<file path="config.mk">
export PLATFORM = ihp-sg13g2
export DESIGN_NAME = chsh_trial_scheduler
export DESIGN_NICKNAME = d
export VERILOG_FILES = /design/src/rtl/chsh_pkg.sv /design/src/rtl/chsh_seed_lfsr.sv /design/src/rtl/chsh_trial_scheduler.sv
export SDC_FILE = /design/constraint.sdc
export NUM_CORES = 1
export LEC_CHECK = 0
export BUFFER_PORTS_ARGS = -buffer_cell sg13g2_buf_4
export CORE_UTILIZATION = 30
export CTS_BUF_LIST = sg13g2_buf_8
export CTS_CLUSTER_DIAMETER = 30
export DETAILED_ROUTE_END_ITERATION = 10
export HOLD_SLACK_MARGIN = 0.15
export PLACE_DENSITY = 0.5
export SLEW_MARGIN = 0
export SYNTH_ARGS = -nofsm -noshare
export SYNTH_HDL_FRONTEND = slang
export SYNTH_HIERARCHICAL = 1
export SYNTH_SLANG_ARGS = --single-unit
</file>
<file path="constraint.sdc">
create_clock -name clk -period 2.3 [get_ports clk]
set_input_delay 0.23 -clock clk [delete_from_list [all_inputs] [get_ports clk]]
set_output_delay 0.23 -clock clk [all_outputs]
set_load 0.01 [all_outputs]
</file>
<file path="src/rtl/chsh_pkg.sv">
// chsh_pkg: shared types and constants for the CHSH trial scheduler and its seed LFSR.
package chsh_pkg;

    typedef enum logic [1:0] {IDLE, ISSUE, WAIT, FINISH} state_t;

    // Setting pair encoding {x,y}; also the index of the per-setting tallies.
    typedef enum logic [1:0] {
        SET_X0Y0 = 2'b00,
        SET_X0Y1 = 2'b01,
        SET_X1Y0 = 2'b10,
        SET_X1Y1 = 2'b11
    } setting_t;

    localparam int NUM_SETTINGS = 4;

    localparam int LFSR_W     = 32;
    localparam int LFSR_TAP_A = 31;
    localparam int LFSR_TAP_B = 21;
    localparam int LFSR_TAP_C = 1;
    localparam int LFSR_TAP_D = 0;

    localparam logic [LFSR_W-1:0] ZERO_SEED_SUB = 32'h0000_0001;

    localparam int FRACTION_BITS = 12;

    function automatic logic [LFSR_W-1:0] lfsr_step(input logic [LFSR_W-1:0] l);
        return {l[LFSR_W-2:0], l[LFSR_TAP_A] ^ l[LFSR_TAP_B] ^ l[LFSR_TAP_C] ^ l[LFSR_TAP_D]};
    endfunction

endpackage

</file>
<file path="src/rtl/chsh_seed_lfsr.sv">
// chsh_seed_lfsr: per-trial seed generator; a zero seed is replaced so the register never locks up.
module chsh_seed_lfsr
    import chsh_pkg::*;
(
    input  logic              clk,
    input  logic              rst_n,
    input  logic              load,
    input  logic [LFSR_W-1:0] seed,
    input  logic              advance,
    output logic [LFSR_W-1:0] value
);

    always_ff @(posedge clk or negedge rst_n) begin
        if (!rst_n) value <= ZERO_SEED_SUB;
        else if (load) value <= (seed == '0) ? ZERO_SEED_SUB : seed;
        else if (advance) value <= lfsr_step(value);
    end

endmodule

</file>
<file path="src/rtl/chsh_trial_scheduler.sv">
// chsh_trial_scheduler: runs a batch of CHSH trials through the sampler and aggregates per-setting tallies and mu-cost.
module chsh_trial_scheduler
    import chsh_pkg::*;
#(
    parameter int TRIALS_W = 16,
    parameter int MU_W     = 24,
    parameter int TIMEOUT  = 16
) (
    input  logic                         clk,
    input  logic                         rst_n,
    input  logic                         cfg_start,
    input  logic                         cfg_abort,
    input  logic [TRIALS_W-1:0]          cfg_num_trials,
    input  logic [31:0]                  cfg_seed,
    output logic                         smp_start,
    output logic                         smp_alice_setting,
    output logic                         smp_bob_setting,
    output logic [31:0]                  smp_seed,
    input  logic                         smp_busy,
    input  logic                         smp_valid,
    input  logic                         smp_alice_outcome,
    input  logic                         smp_bob_outcome,
    input  logic [15:0]                  smp_mu_cost,
    output logic [4*TRIALS_W-1:0]        same_cnt_flat,
    output logic [4*TRIALS_W-1:0]        total_cnt_flat,
    output logic [MU_W-1:0]              mu_total,
    output logic [TRIALS_W-1:0]          trials_done,
    output logic                         busy,
    output logic                         done,
    output logic                         error
);

    localparam int TMR_W = $clog2(TIMEOUT + 1);

    state_t              state, state_nxt;
    logic [TRIALS_W-1:0] num_trials;
    logic [TRIALS_W-1:0] same_cnt  [NUM_SETTINGS];
    logic [TRIALS_W-1:0] total_cnt [NUM_SETTINGS];
    logic [TMR_W-1:0]    tmr;
    logic [31:0]         lfsr_q;
    logic [MU_W:0]       mu_sum;
    logic [1:0]          k;
    logic                accept, issue, complete, timeout, expired, last;

    chsh_seed_lfsr u_lfsr (
        .clk     (clk),
        .rst_n   (rst_n),
        .load    (accept),
        .seed    (cfg_seed),
        .advance (issue),
        .value   (lfsr_q)
    );

    assign expired = tmr == TMR_W'(TIMEOUT - 1);
    assign last    = (trials_done + TRIALS_W'(1)) == num_trials;
    assign k       = {smp_alice_setting, smp_bob_setting};
    assign mu_sum  = {1'b0, mu_total} + (MU_W + 1)'(smp_mu_cost);

    always_ff @(posedge clk or negedge rst_n) begin
        if (!rst_n) state <= IDLE;
        else state <= state_nxt;
    end

    // Abort outranks everything; the timeout outranks a result landing on the same edge.
    always_comb begin
        state_nxt = state;
        accept    = 1'b0;
        issue     = 1'b0;
        complete  = 1'b0;
        timeout   = 1'b0;
        if (cfg_abort) state_nxt = IDLE;
        else case (state)
            IDLE: if (cfg_start) begin
                accept    = 1'b1;
                state_nxt = (cfg_num_trials == '0) ? FINISH : ISSUE;
            end
            ISSUE: if (expired) begin
                timeout   = 1'b1;
                state_nxt = IDLE;
            end else if (!smp_busy) begin
                issue     = 1'b1;
                state_nxt = WAIT;
            end
            WAIT: if (expired) begin
                timeout   = 1'b1;
                state_nxt = IDLE;
            end else if (smp_valid) begin
                complete  = 1'b1;
                state_nxt = last ? FINISH : ISSUE;
            end
            FINISH: state_nxt = IDLE;
            default: state_nxt = IDLE;
        endcase
    end

    // The timeout window restarts every time a trial slot opens.
    always_ff @(posedge clk or negedge rst_n) begin
        if (!rst_n) tmr <= '0;
        else if (state_nxt == ISSUE && state != ISSUE) tmr <= '0;
        else if (state == ISSUE || state == WAIT) tmr <= tmr + TMR_W'(1);
    end

    always_ff @(posedge clk or negedge rst_n) begin
        if (!rst_n) begin
            smp_start         <= 1'b0;
            smp_alice_setting <= 1'b0;
            smp_bob_setting   <= 1'b0;
            smp_seed          <= '0;
            mu_total          <= '0;
            trials_done       <= '0;
            num_trials        <= '0;
            busy              <= 1'b0;
            done              <= 1'b0;
            error             <= 1'b0;
            for (int i = 0; i < NUM_SETTINGS; i++) begin
                same_cnt[i]  <= '0;
                total_cnt[i] <= '0;
            end
        end else begin
            smp_start <= issue;
            busy      <= state_nxt != IDLE;
            done      <= state == FINISH && !cfg_abort;
            if (accept) begin
                mu_total    <= '0;
                trials_done <= '0;
                num_trials  <= cfg_num_trials;
                error       <= 1'b0;
                for (int i = 0; i < NUM_SETTINGS; i++) begin
                    same_cnt[i]  <= '0;
                    total_cnt[i] <= '0;
                end
            end
            if (issue) begin
                smp_alice_setting <= trials_done[1];
                smp_bob_setting   <= trials_done[0];
                smp_seed          <= lfsr_q;
            end
            if (complete) begin
                total_cnt[k] <= total_cnt[k] + TRIALS_W'(1);
                if (smp_alice_outcome == smp_bob_outcome) same_cnt[k] <= same_cnt[k] + TRIALS_W'(1);
                mu_total    <= mu_sum[MU_W] ? '1 : mu_sum[MU_W-1:0];
                trials_done <= trials_done + TRIALS_W'(1);
            end
            if (timeout) error <= 1'b1;
        end
    end

    for (genvar i = 0; i < NUM_SETTINGS; i++) begin : g_flat
        assign same_cnt_flat[i*TRIALS_W +: TRIALS_W]  = same_cnt[i];
        assign total_cnt_flat[i*TRIALS_W +: TRIALS_W] = total_cnt[i];
    end

endmodule

</file>
==> results.tsv, run 1 <==
metric	value	unit
Tap Count	0	
diode count	0	
endpoints failing hold	0	
footprint of the multi-input gates	0.01048	mm²
Clk pin slew, worst setup/hold paths	20	ps
Max Root-Sink Buffers	3	
max-fanout violation count	1	
FF-to-FF Start	trials_done[2]	
Clock Skews	10.94	ps
Worst-Skew Late Latency	350	ps
run status	complete, but fails checks	
crit path from	smp_mu_cost[0]	
cell count after synthesis	1365	
Detailed Route WL	62840	µm
Max IR drop VDD	6428	µV
Max Slew Vio Count	0	
final total power	14.20	mW
Layout Utilization	40.82	%
detailed router's first-iteration violation count	526	
max_slew headroom	83.68	%
Post-Synthesis Net Count	1437	
Max-cap violations	0	
HP Start	smp_mu_cost[15]	
Critical Path End Type	register	
vias in the first global route	12620	
Design Area, Final	0.03305	mm²
Die H	321.3	µm
CTS tree	built	
distinct cell type count after synthesis	39	
core area	0.08097	mm²
Yosys top cell area share	52.00	%
Avg Vias per Cell	6.184	
Final period util	94.36	%
via count	12000	
P&R area growth vs syn	34.42	%
failing checks	fanout limit	
grt total ovfl	0	
FP Rows	75	
Post-DP HPWL	49150	µm
Final GP Congestion	0.5585	
critical path peak fanout	8	
largest net degree at the start of global routing	17	
maximum clock frequency	460.8	MHz
Boundary Pins	278	
min Tclk post-route	2170	ps
Worst Path Required	2520	ps
initial antenna violation count	0	
die area	0.1032	mm²
commonest non-fill, non-tap cell in the layout	buf_4	
IO Port Bufs	277	
TritonCTS Sinks	261	
initial core utilization	30.37	%
post-route ant nets	0	
Reg2Reg Setup Slack	180	ps
clock root buffer	buf_8	
Placed Area	0.02891	mm²
fill count	4941	
CP Launch Type	input port	
Yosys reg bits	261	
htree depth	4	
min-delay worst type	in -> reg	
TritonCTS buffer count	101	
routed len/inst	32.39	µm
Yosys top cell by area	dfrbpq_1	
Syn. warnings	4	
share of layout cells above drive strength 1	24.23	%
Final nets	1942	
top post-synthesis cells by area	dfrbpq_1, o21ai_1, nand3_1	
Tot GR Track Use	7.907	%
Reg area	0.01279	mm²
sequential cell area fraction in the yosys report	52.00	%
Top FF cell, synth	dfrbpq_1	
synthesized area per cell	18.01	µm²
Setup violations, final	0	
DRC violations left	0	
first-pass GRT wire length	94330	µm
mapped cell area	0.02459	mm²
Cell Pwr Density	429.8	mW/mm²
Setup TNS	0	ps
most frequent cells in the layout	buf_4, dfrbpq_1, o21ai_1	
RSZ-0062 raised after global routing	no	
Worst Tran Pin Value	409.2	ps
Pleak	3243	nW
Pre-Repair DR Iteration Count	4	
Die X	321.3	µm
crit path DAT	2390	ps
WS Path Type	in -> reg	
stage by stage:
step | hold WS, ps | setup slack, ps | instances
4_1_cts | 153.9 | 105.5 | 1932
6_report | 195.7 | 129.8 | 1940
5_1_grt | 156.1 | 1.950 | 1940
2_1_floorplan | 289.4 | 249.8 | 1365
3_3_place_gp | 304.6 | 173.7 | 1708
3_5_place_dp | 299.2 | 108.7 | 1708
synthesized netlist by cell type, types with 9 or more instances:
cell and count:
buf_1 87, o21ai_1 221, xor2_1 22, nand2_1 90, nand2b_1 14, inv_1 44
nor2b_1 38, buf_4 9, nor2_1 46, xnor2_1 40, mux4_1 30, a221oi_1 17
nor4_1 12, nand4_1 12, nand3_1 156, mux2_1 60, and2_1 24, dfrbpq_1 261
nor3_1 27, buf_2 17, a21oi_1 66
power breakdown:
part / total, mW / switching (mW) / internal (mW)
clock network: 5.75 / 1.82 / 3.93
logic: 1.39 / 0.588 / 0.807
registers: 7.06 / 0.250 / 6.81
total: 14.2 / 2.65 / 11.5
critical path: stages:
cell and delay [ps]:
dlygate4sd3_1 360, buf_4 80, a22oi_1 120, o21ai_1 80
buf_2 100, a21oi_1 140, nor4_1 90, nor4_2 260
o21ai_1 230, a21oi_2 120, nor2_2 70, buf_2 110
buf_2 130, o21ai_1 110, nor2b_1 120, nor3_1 40
timing repair:
item                                    CTS  global route
endpoints found under the setup margin    0            27
endpoints found under the hold margin    54             0
resized for setup                         0             7
hold buffers                             51             0
setup buffers                             0             8
cell families (layout without fill, tap and decap cells):
family | Yosys count | in the layout | synth area share [%]
and+or+nand+nor | 467 | 467 | 17.39
buffers and inverters | 164 | 739 | 5.461
DFF | 261 | 261 | 52.00
AOI/OAI and AO/OA | 321 | 321 | 12.42
xor gates and xnor gates | 62 | 62 | 3.660
muxes | 90 | 90 | 9.076
layout make-up:
| type | instances | area share, % |
|---|---|---|
| flip-flops and latches | 261 | 38.69 |
| multi-input cells | 940 | 31.72 |
| repair buffers | 522 | 19.17 |
| clock buffers | 121 | 8.635 |
| clock inverters | 52 | 1.060 |
| inverters | 44 | 0.7246 |
worst paths after layout:
check	to	cells after the start
min in group asynchronous	u_lfsr/value[18]	2
hold reg to reg	total_cnt_flat[23]	2
hold / removal	mu_total[15]	4
setup / recovery	mu_total[5]	16
setup reg to reg	tmr[3]	11
max in group asynchronous	mu_total[16]	4
layer usage:
metal   GRT usage [%]  up-vias  wire length [µm]
Metal3          13.76      150             30550
Metal4         0.1320        0               974
Metal5              0        -                 0
Metal1              -     6179                 -
Metal2          18.08     5668             31320
state kept, by name, summed over array words and instances (netlist names):
signal,cells
busy,1
trials_done,16
same_cnt_flat,64
mu_total,24
smp_alice_setting,1
num_trials,16
tmr,5
smp_seed,32
smp_start,1
error,1
u_lfsr/value,32
state,2
total_cnt_flat,64
smp_bob_setting,1
done,1
Note: power is estimated with default switching activity, not from simulation.
==> run 2: changes to the inputs <==
--- a/config.mk
+++ b/config.mk
@@ -6,12 +6,12 @@
 export NUM_CORES = 1
 export LEC_CHECK = 0
 export BUFFER_PORTS_ARGS = -buffer_cell sg13g2_buf_4
-export CORE_UTILIZATION = 30
+export CORE_UTILIZATION = 50
 export CTS_BUF_LIST = sg13g2_buf_8
 export CTS_CLUSTER_DIAMETER = 30
 export DETAILED_ROUTE_END_ITERATION = 10
 export HOLD_SLACK_MARGIN = 0.15
-export PLACE_DENSITY = 0.5
+export PLACE_DENSITY = 0.82
 export SLEW_MARGIN = 0
 export SYNTH_ARGS = -nofsm -noshare
 export SYNTH_HDL_FRONTEND = slang
==> run 2 against run 1 <==
Against the previous run: the run still ends with fanout limit unresolved; fmax fell by 1.9%; combinational power about the same; wire length is 4.6% lower; first-iteration DRC count increased by 70%; non-clock buffer count grew 8; clock power fell by 20%; total power decreased by 8.0%; critical path depth down 6; sequential power about the same; register-to-register slack got worse by 90 ps.
==> results.tsv, run 2 (synthesis results as in run 1) <==
metric	value	unit	change
run status	complete, but fails checks		unchanged
failing checks	fanout limit		unchanged
vias in the first global route	12260		was 12,620
final total power	13.06	mW	was 14.20 mW
grt total ovfl	0		unchanged
HP Start	cfg_seed[0]		was smp_mu_cost[15]
initial antenna violation count	0		unchanged
Post-DP HPWL	44250	µm	was 49,150 µm
Tot GR Track Use	11.67	%	was 7.907%
fill count	2135		was 4,941
initial core utilization	50.68	%	was 30.37%
crit path buf inv count	1		was 5
Pre-Repair DR Iteration Count	5		was 4
Avg Vias per Cell	6.597		was 6.184
Final GP Congestion	0.5839		was 0.5585
detailed router's first-iteration violation count	895		was 526
Worst Tran Pin Value	427.1	ps	was 409.2 ps
Max Slew Vio Count	0		unchanged
Max-cap violations	0		unchanged
Critical Path End Type	register		unchanged
Worst path slowest cell	dfrbpq_2		was dlygate4sd3_1
max_slew headroom	82.97	%	was 83.68%
maximum clock frequency	452.1	MHz	was 460.8 MHz
crit path DAT	2410	ps	was 2390 ps
family with the most delay on the worst path	simple AND/OR/NAND/NOR gates		was compound AO/OA/AOI/OAI gates
Placed Area	0.02891	mm²	unchanged
Tap Count	0		unchanged
min Tclk post-route	2212	ps	was 2170 ps
Final period util	96.17	%	was 94.36%
share of layout cells above drive strength 1	23.00	%	was 24.23%
Boundary Pins	278		unchanged
die area	0.06593	mm²	was 0.1032 mm²
Clock Skews	14.79	ps	was 10.94 ps
core area	0.04851	mm²	was 0.08097 mm²
Die X	256.8	µm	was 321.3 µm
Detailed Route WL	59960	µm	was 62,840 µm
Placement Setup Slack	21.65	ps	was 108.7 ps
htree depth	4		unchanged
IO Port Bufs	277		unchanged
FP Rows	58		was 75
clock root buffer	buf_8		unchanged
worst setup margin	88.10	ps	was 129.8 ps
WS Path Type	reg -> reg		was in -> reg
TritonCTS Sinks	261		unchanged
commonest non-fill, non-tap cell in the layout	buf_4		unchanged
Design Area, Final	0.03234	mm²	was 0.03305 mm²
CTS tree	built		unchanged
RSZ-0062 raised after global routing	yes		was no
Max IR drop VDD	4974	µV	was 6428 µV
Clk pin slew, worst setup/hold paths	30	ps	was 20 ps
CP Launch Type	register		was input port
critical path peak fanout	8		unchanged
most frequent cells in the layout	buf_4, dfrbpq_1, o21ai_1		unchanged
diode count	0		unchanged
TritonCTS buffer count	81		was 101
Cell Pwr Density	404.0	mW/mm²	was 429.8 mW/mm²
routed len/inst	31.56	µm	was 32.39 µm
Die H	256.8	µm	was 321.3 µm
max-fanout violation count	1		unchanged
via count	12530		was 12,000
crit path from	smp_alice_setting		was smp_mu_cost[0]
DRC violations left	0		unchanged
Max Root-Sink Buffers	3		unchanged
Worst-Skew Late Latency	320	ps	was 350 ps
Worst Path Required	2500	ps	was 2520 ps
largest net degree at the start of global routing	17		unchanged
first-pass GRT wire length	90730	µm	was 94,330 µm
Pleak	1302	nW	was 3243 nW
P&R area growth vs syn	31.52	%	was 34.42%
CP peak stage delay	290	ps	was 360 ps
critical path, cell by cell	buf_4, mux4_1, and3_1, nand4_1, nor2_2, and4_2, nand3_1, nor2b_2, xnor2_1, o21ai_1		was dlygate4sd3_1, buf_4, a22oi_1, o21ai_1, buf_2, a21oi_1, nor4_1, nor4_2, o21ai_1, a21oi_2, nor2_2, buf_2, buf_2, o21ai_1, nor2b_1, nor3_1
Setup violations, final	0		unchanged
Final nets	1930		was 1,942
endpoints failing hold	0		unchanged
FF-to-FF Start	smp_alice_setting		was trials_done[2]
min-delay worst type	in -> reg		unchanged
post-route ant nets	0		unchanged
-- run 2: cell types whose count changed in the layout (fill, tap and decap cells not counted), moves of 4 or more --
cell	delta
inv_2	-7
inv_4	+4
buf_8	-28
buf_1	+11
inv_1	-16
-- run 2: per-stage QoR --
| step | instances | utilization [%] | setup TNS, ps | hold slack, ps |
|---|---|---|---|---|
| final | 1900 | 66.66 | 0 | 188.5 |
| after global routing | 1900 | 66.66 | -99.30 | 162.3 |
| after CTS | 1881 | 66.31 | 0 | 158.1 |
| after detailed placement | 1705 | 59.59 | 0 | 298.1 |
| after global placement | 1704 | 59.57 | 0 | 298.7 |
| after floorplan | 1365 | - | 0 | 289.4 |
-- run 2: worst paths after layout --
kind / end / slack (ps) / cells after the start
max in group asynchronous: same_cnt_flat[33] / 1020 / 5
min in group asynchronous: u_lfsr/value[19] / 520 / 2
worst max register to register: same_cnt_flat[63] / 90 / 10
worst min register to register: same_cnt_flat[24] / 310 / 2
worst min-delay path: u_lfsr/value[0] / 190 / 4
worst max-delay path: same_cnt_flat[63] / 90 / 10
-- run 2: cell type report --
cell class,count,area (µm²),area share [%]
clock buffers,92,2170,6.710
flip-flops and latches,261,12790,39.56
inverters,44,239.5,0.7406
multi-input cells,940,10480,32.41
clock inverters,33,255.8,0.7911
repair buffers,530,6398,19.78
-- run 2: layer usage --
layer / vias up / routed length [µm] / GRT usage, % / share of wire (%)
Metal3: 465 / 26580 / 18.23 / 44
Metal2: 5946 / 30640 / 29.01 / 51
Metal4: 4 / 2741 / 0.5585 / 4.6
Metal1: 6119 / - / - / -
Metal5: - / 4 / 0 / 0.0067
-- run 2: what timing repair did --
item,CTS,global route
resized for setup,1,7
setup buffers,0,19
pin swaps,0,4
hold buffers,51,0
setup endpoints to repair,4,17
endpoints found under the hold margin,55,0
-- run 2: worst min-delay path, stage by stage --
cell and delay (ps):
buf_4 60, nor2b_1 30, o21ai_1 60, nand3_1 80
-- run 2: where the power goes --
group,switching [mW],total [mW],internal [mW]
Sequential,0.256,7.06,6.81
Clock,1.58,4.58,3.00
Combinational,0.605,1.42,0.815
Total,2.44,13.1,10.6
==> run 3: changes to the inputs <==
--- a/config.mk
+++ b/config.mk
@@ -11,7 +11,7 @@
 export CTS_CLUSTER_DIAMETER = 30
 export DETAILED_ROUTE_END_ITERATION = 10
 export HOLD_SLACK_MARGIN = 0.15
-export PLACE_DENSITY = 0.82
+export PLACE_DENSITY = 0.85
 export SLEW_MARGIN = 0
 export SYNTH_ARGS = -nofsm -noshare
 export SYNTH_HDL_FRONTEND = slang
==> constraint.sdc (replaced) <==
create_clock -name clk -period 1.8 [get_ports clk]
set_input_delay 0.18 -clock clk [delete_from_list [all_inputs] [get_ports clk]]
set_output_delay 0.18 -clock clk [all_outputs]
set_load 0.01 [all_outputs]
==> run 3 against run 2 <==
Against the previous run: the run ends with fanout limit, setup timing unresolved; design area up 6.5%; critical endpoint is now total_cnt_flat[63]; via count up 12%; largest power group unchanged; total power up 36%; largest cell class unchanged; global-route usage up 1.9 points.
==> results.tsv, run 3 (synthesis results as in run 1) <==
metric	value	unit	change
run status	complete, but fails checks		unchanged
failing checks	fanout limit, setup timing		was fanout limit
initial antenna violation count	0		unchanged
Clk pin slew, worst setup/hold paths	20	ps	was 30 ps
largest net degree at the start of global routing	17		unchanged
htree depth	4		unchanged
min Tclk post-route	1983	ps	was 2212 ps
max_slew headroom	85.25	%	was 82.97%
Setup violations, final	55		was 0
Die H	256.8	µm	unchanged
Worst Tran Pin Value	369.8	ps	was 427.1 ps
IO Port Bufs	277		unchanged
CP peak stage delay	230	ps	was 290 ps
worst r2r dst	total_cnt_flat[63]		was same_cnt_flat[63]
routed len/inst	34.40	µm	was 31.56 µm
via count	14100		was 12,530
TritonCTS buffer count	90		was 81
Pre-Repair DR Iteration Count	5		unchanged
Final nets	2067		was 1,930
Max Slew Vio Count	0		unchanged
DRC violations left	0		unchanged
r2r worst-path depth	14		was 10
grt total ovfl	0		unchanged
share of layout cells above drive strength 1	27.12	%	was 23.00%
Max IR drop VDD	6166	µV	was 4974 µV
critical path peak fanout	6		was 8
vias in the first global route	13530		was 12,260
endpoints failing hold	0		unchanged
clock root buffer	buf_8		unchanged
Die X	256.8	µm	unchanged
P&R area growth vs syn	40.03	%	was 31.52%
TritonCTS Sinks	261		unchanged
Final period util	110.2	%	was 96.17%
commonest non-fill, non-tap cell in the layout	buf_4		unchanged
Critical Path End Type	register		unchanged
Max-cap violations	0		unchanged
RSZ-0062 raised after global routing	yes		unchanged
core area	0.04851	mm²	unchanged
Worst path slowest cell	mux4_1		was dfrbpq_2
crit path from	smp_alice_setting		unchanged
worst setup margin	-182.8	ps	was 88.10 ps
Tap Count	0		unchanged
Worst setup endpoint	total_cnt_flat[63]		was same_cnt_flat[63]
die area	0.06593	mm²	unchanged
maximum clock frequency	504.3	MHz	was 452.1 MHz
detailed router's first-iteration violation count	1557		was 895
post-route ant nets	0		unchanged
Layout Utilization	70.97	%	was 66.66%
Design Area, Final	0.03443	mm²	was 0.03234 mm²
Worst Path Required	2000	ps	was 2500 ps
FF-to-FF Start	smp_alice_setting		unchanged
Hold WS	195.9	ps	was 188.5 ps
most frequent cells in the layout	buf_4, dfrbpq_1, buf_1		was buf_4, dfrbpq_1, o21ai_1
Tot GR Track Use	13.57	%	was 11.67%
Placed Area	0.02994	mm²	was 0.02891 mm²
CTS tree	built		unchanged
initial core utilization	50.68	%	unchanged
Max Root-Sink Buffers	3		unchanged
first-pass GRT wire length	104300	µm	was 90,730 µm
Worst-Skew Late Latency	340	ps	was 320 ps
FP Rows	58		unchanged
WS Path Type	reg -> reg		unchanged
CP Launch Type	register		unchanged
Avg Vias per Cell	6.865		was 6.597
Clock Skews	20.03	ps	was 14.79 ps
diode count	0		unchanged
min-delay worst type	in -> reg		unchanged
Reg2Reg Setup Slack	-180	ps	was 90 ps
Boundary Pins	278		unchanged
Post-DP HPWL	46130	µm	was 44,250 µm
critical path, cell by cell	buf_8, mux4_1, and2_1, and3_2, nand4_1, buf_4, nor2_2, and4_1, and2_2, nand3_1, buf_4, or2_1, nand3_1, o21ai_1		was buf_4, mux4_1, and3_1, nand4_1, nor2_2, and4_2, nand3_1, nor2b_2, xnor2_1, o21ai_1
max-fanout violation count	1		unchanged
crit path DAT	2190	ps	was 2410 ps
Detailed Route WL	70650	µm	was 59,960 µm
Final GP Congestion	0.5793		was 0.5839
Pleak	1244	nW	was 1302 nW
Cell Pwr Density	516.5	mW/mm²	was 404.0 mW/mm²
## run 3: changes by cell type in the layout (fill, tap and decap cells not counted), moves of 6 or more
cell	before	now
inv_2	12	25
nor2_1	46	38
buf_8	94	135
buf_2	13	40
nor3_1	27	21
buf_4	280	291
a21oi_1	64	58
nor3_2	3	9
nor2_2	3	11
buf_1	184	248
a21oi_2	3	9
inv_4	10	4
## run 3: worst min-delay path by stage
stage	startpoint	endpoint	cells after the start
3_5_place_dp	same_cnt_flat[39]	same_cnt_flat[39]	2
2_1_floorplan	cfg_abort	state[1]	1
5_1_grt	smp_mu_cost[12]	mu_total[12]	4
6_report	smp_mu_cost[15]	mu_total[15]	4
4_1_cts	smp_mu_cost[0]	mu_total[0]	4
3_3_place_gp	total_cnt_flat[18]	total_cnt_flat[18]	2
## run 3: metal layers
layer | share of wire, % | up-vias | track usage (%) | wire [µm]
Metal5 | 0.13 | - | 0 | 89
Metal4 | 10 | 14 | 1.584 | 7302
Metal3 | 41 | 1033 | 19.37 | 28790
Metal2 | 49 | 6625 | 35.12 | 34470
Metal1 | - | 6428 | - | -
## run 3: layout make-up
class / instances / area, µm²
sequential: 261 / 12800
fill: 1883 / 14080
clock buffer: 109 / 2571
clock inverter: 42 / 284.9
timing repair buffer: 658 / 7894
multi-input combinational: 940 / 10630
inverter: 44 / 250.4
## run 3: worst max-delay path, delay by kind of cell (launching register included)
family / cells / cell delay (ps)
AOI/OAI and AO/OA: 1 / 50
buffers and inverters: 3 / 330
DFF: 1 / 190
muxes: 1 / 230
and+or+nand+nor: 9 / 1080
## run 3: where the power goes
part | internal (mW) | switching, mW
clock | 4.52 | 2.27
sequential | 8.70 | 0.338
combinational | 1.10 | 0.848
## run 3: stage by stage
stage / cells / TNS (ps) / worst slack (ps) / total power, mW
2_1_floorplan: 1365 / -1108 / -147.0 / 9.885
3_3_place_gp: 1794 / -804.7 / -74.70 / 10.78
3_5_place_dp: 1794 / -2920 / -137.8 / 10.85
4_1_cts: 2029 / -484.3 / -47.73 / 17.60
5_1_grt: 2054 / -10420 / -266.4 / 18.24
6_report: 2054 / -4642 / -182.8 / 17.78
## run 3: repair_timing
action | 4_1_cts | 5_1_grt
hold buffers | 52 | 0
endpoints found under the setup margin | 46 | 125
setup buffers | 32 | 35
pin swaps | 15 | 54
hold endpoints to repair | 58 | 0
resized for setup | 14 | 46
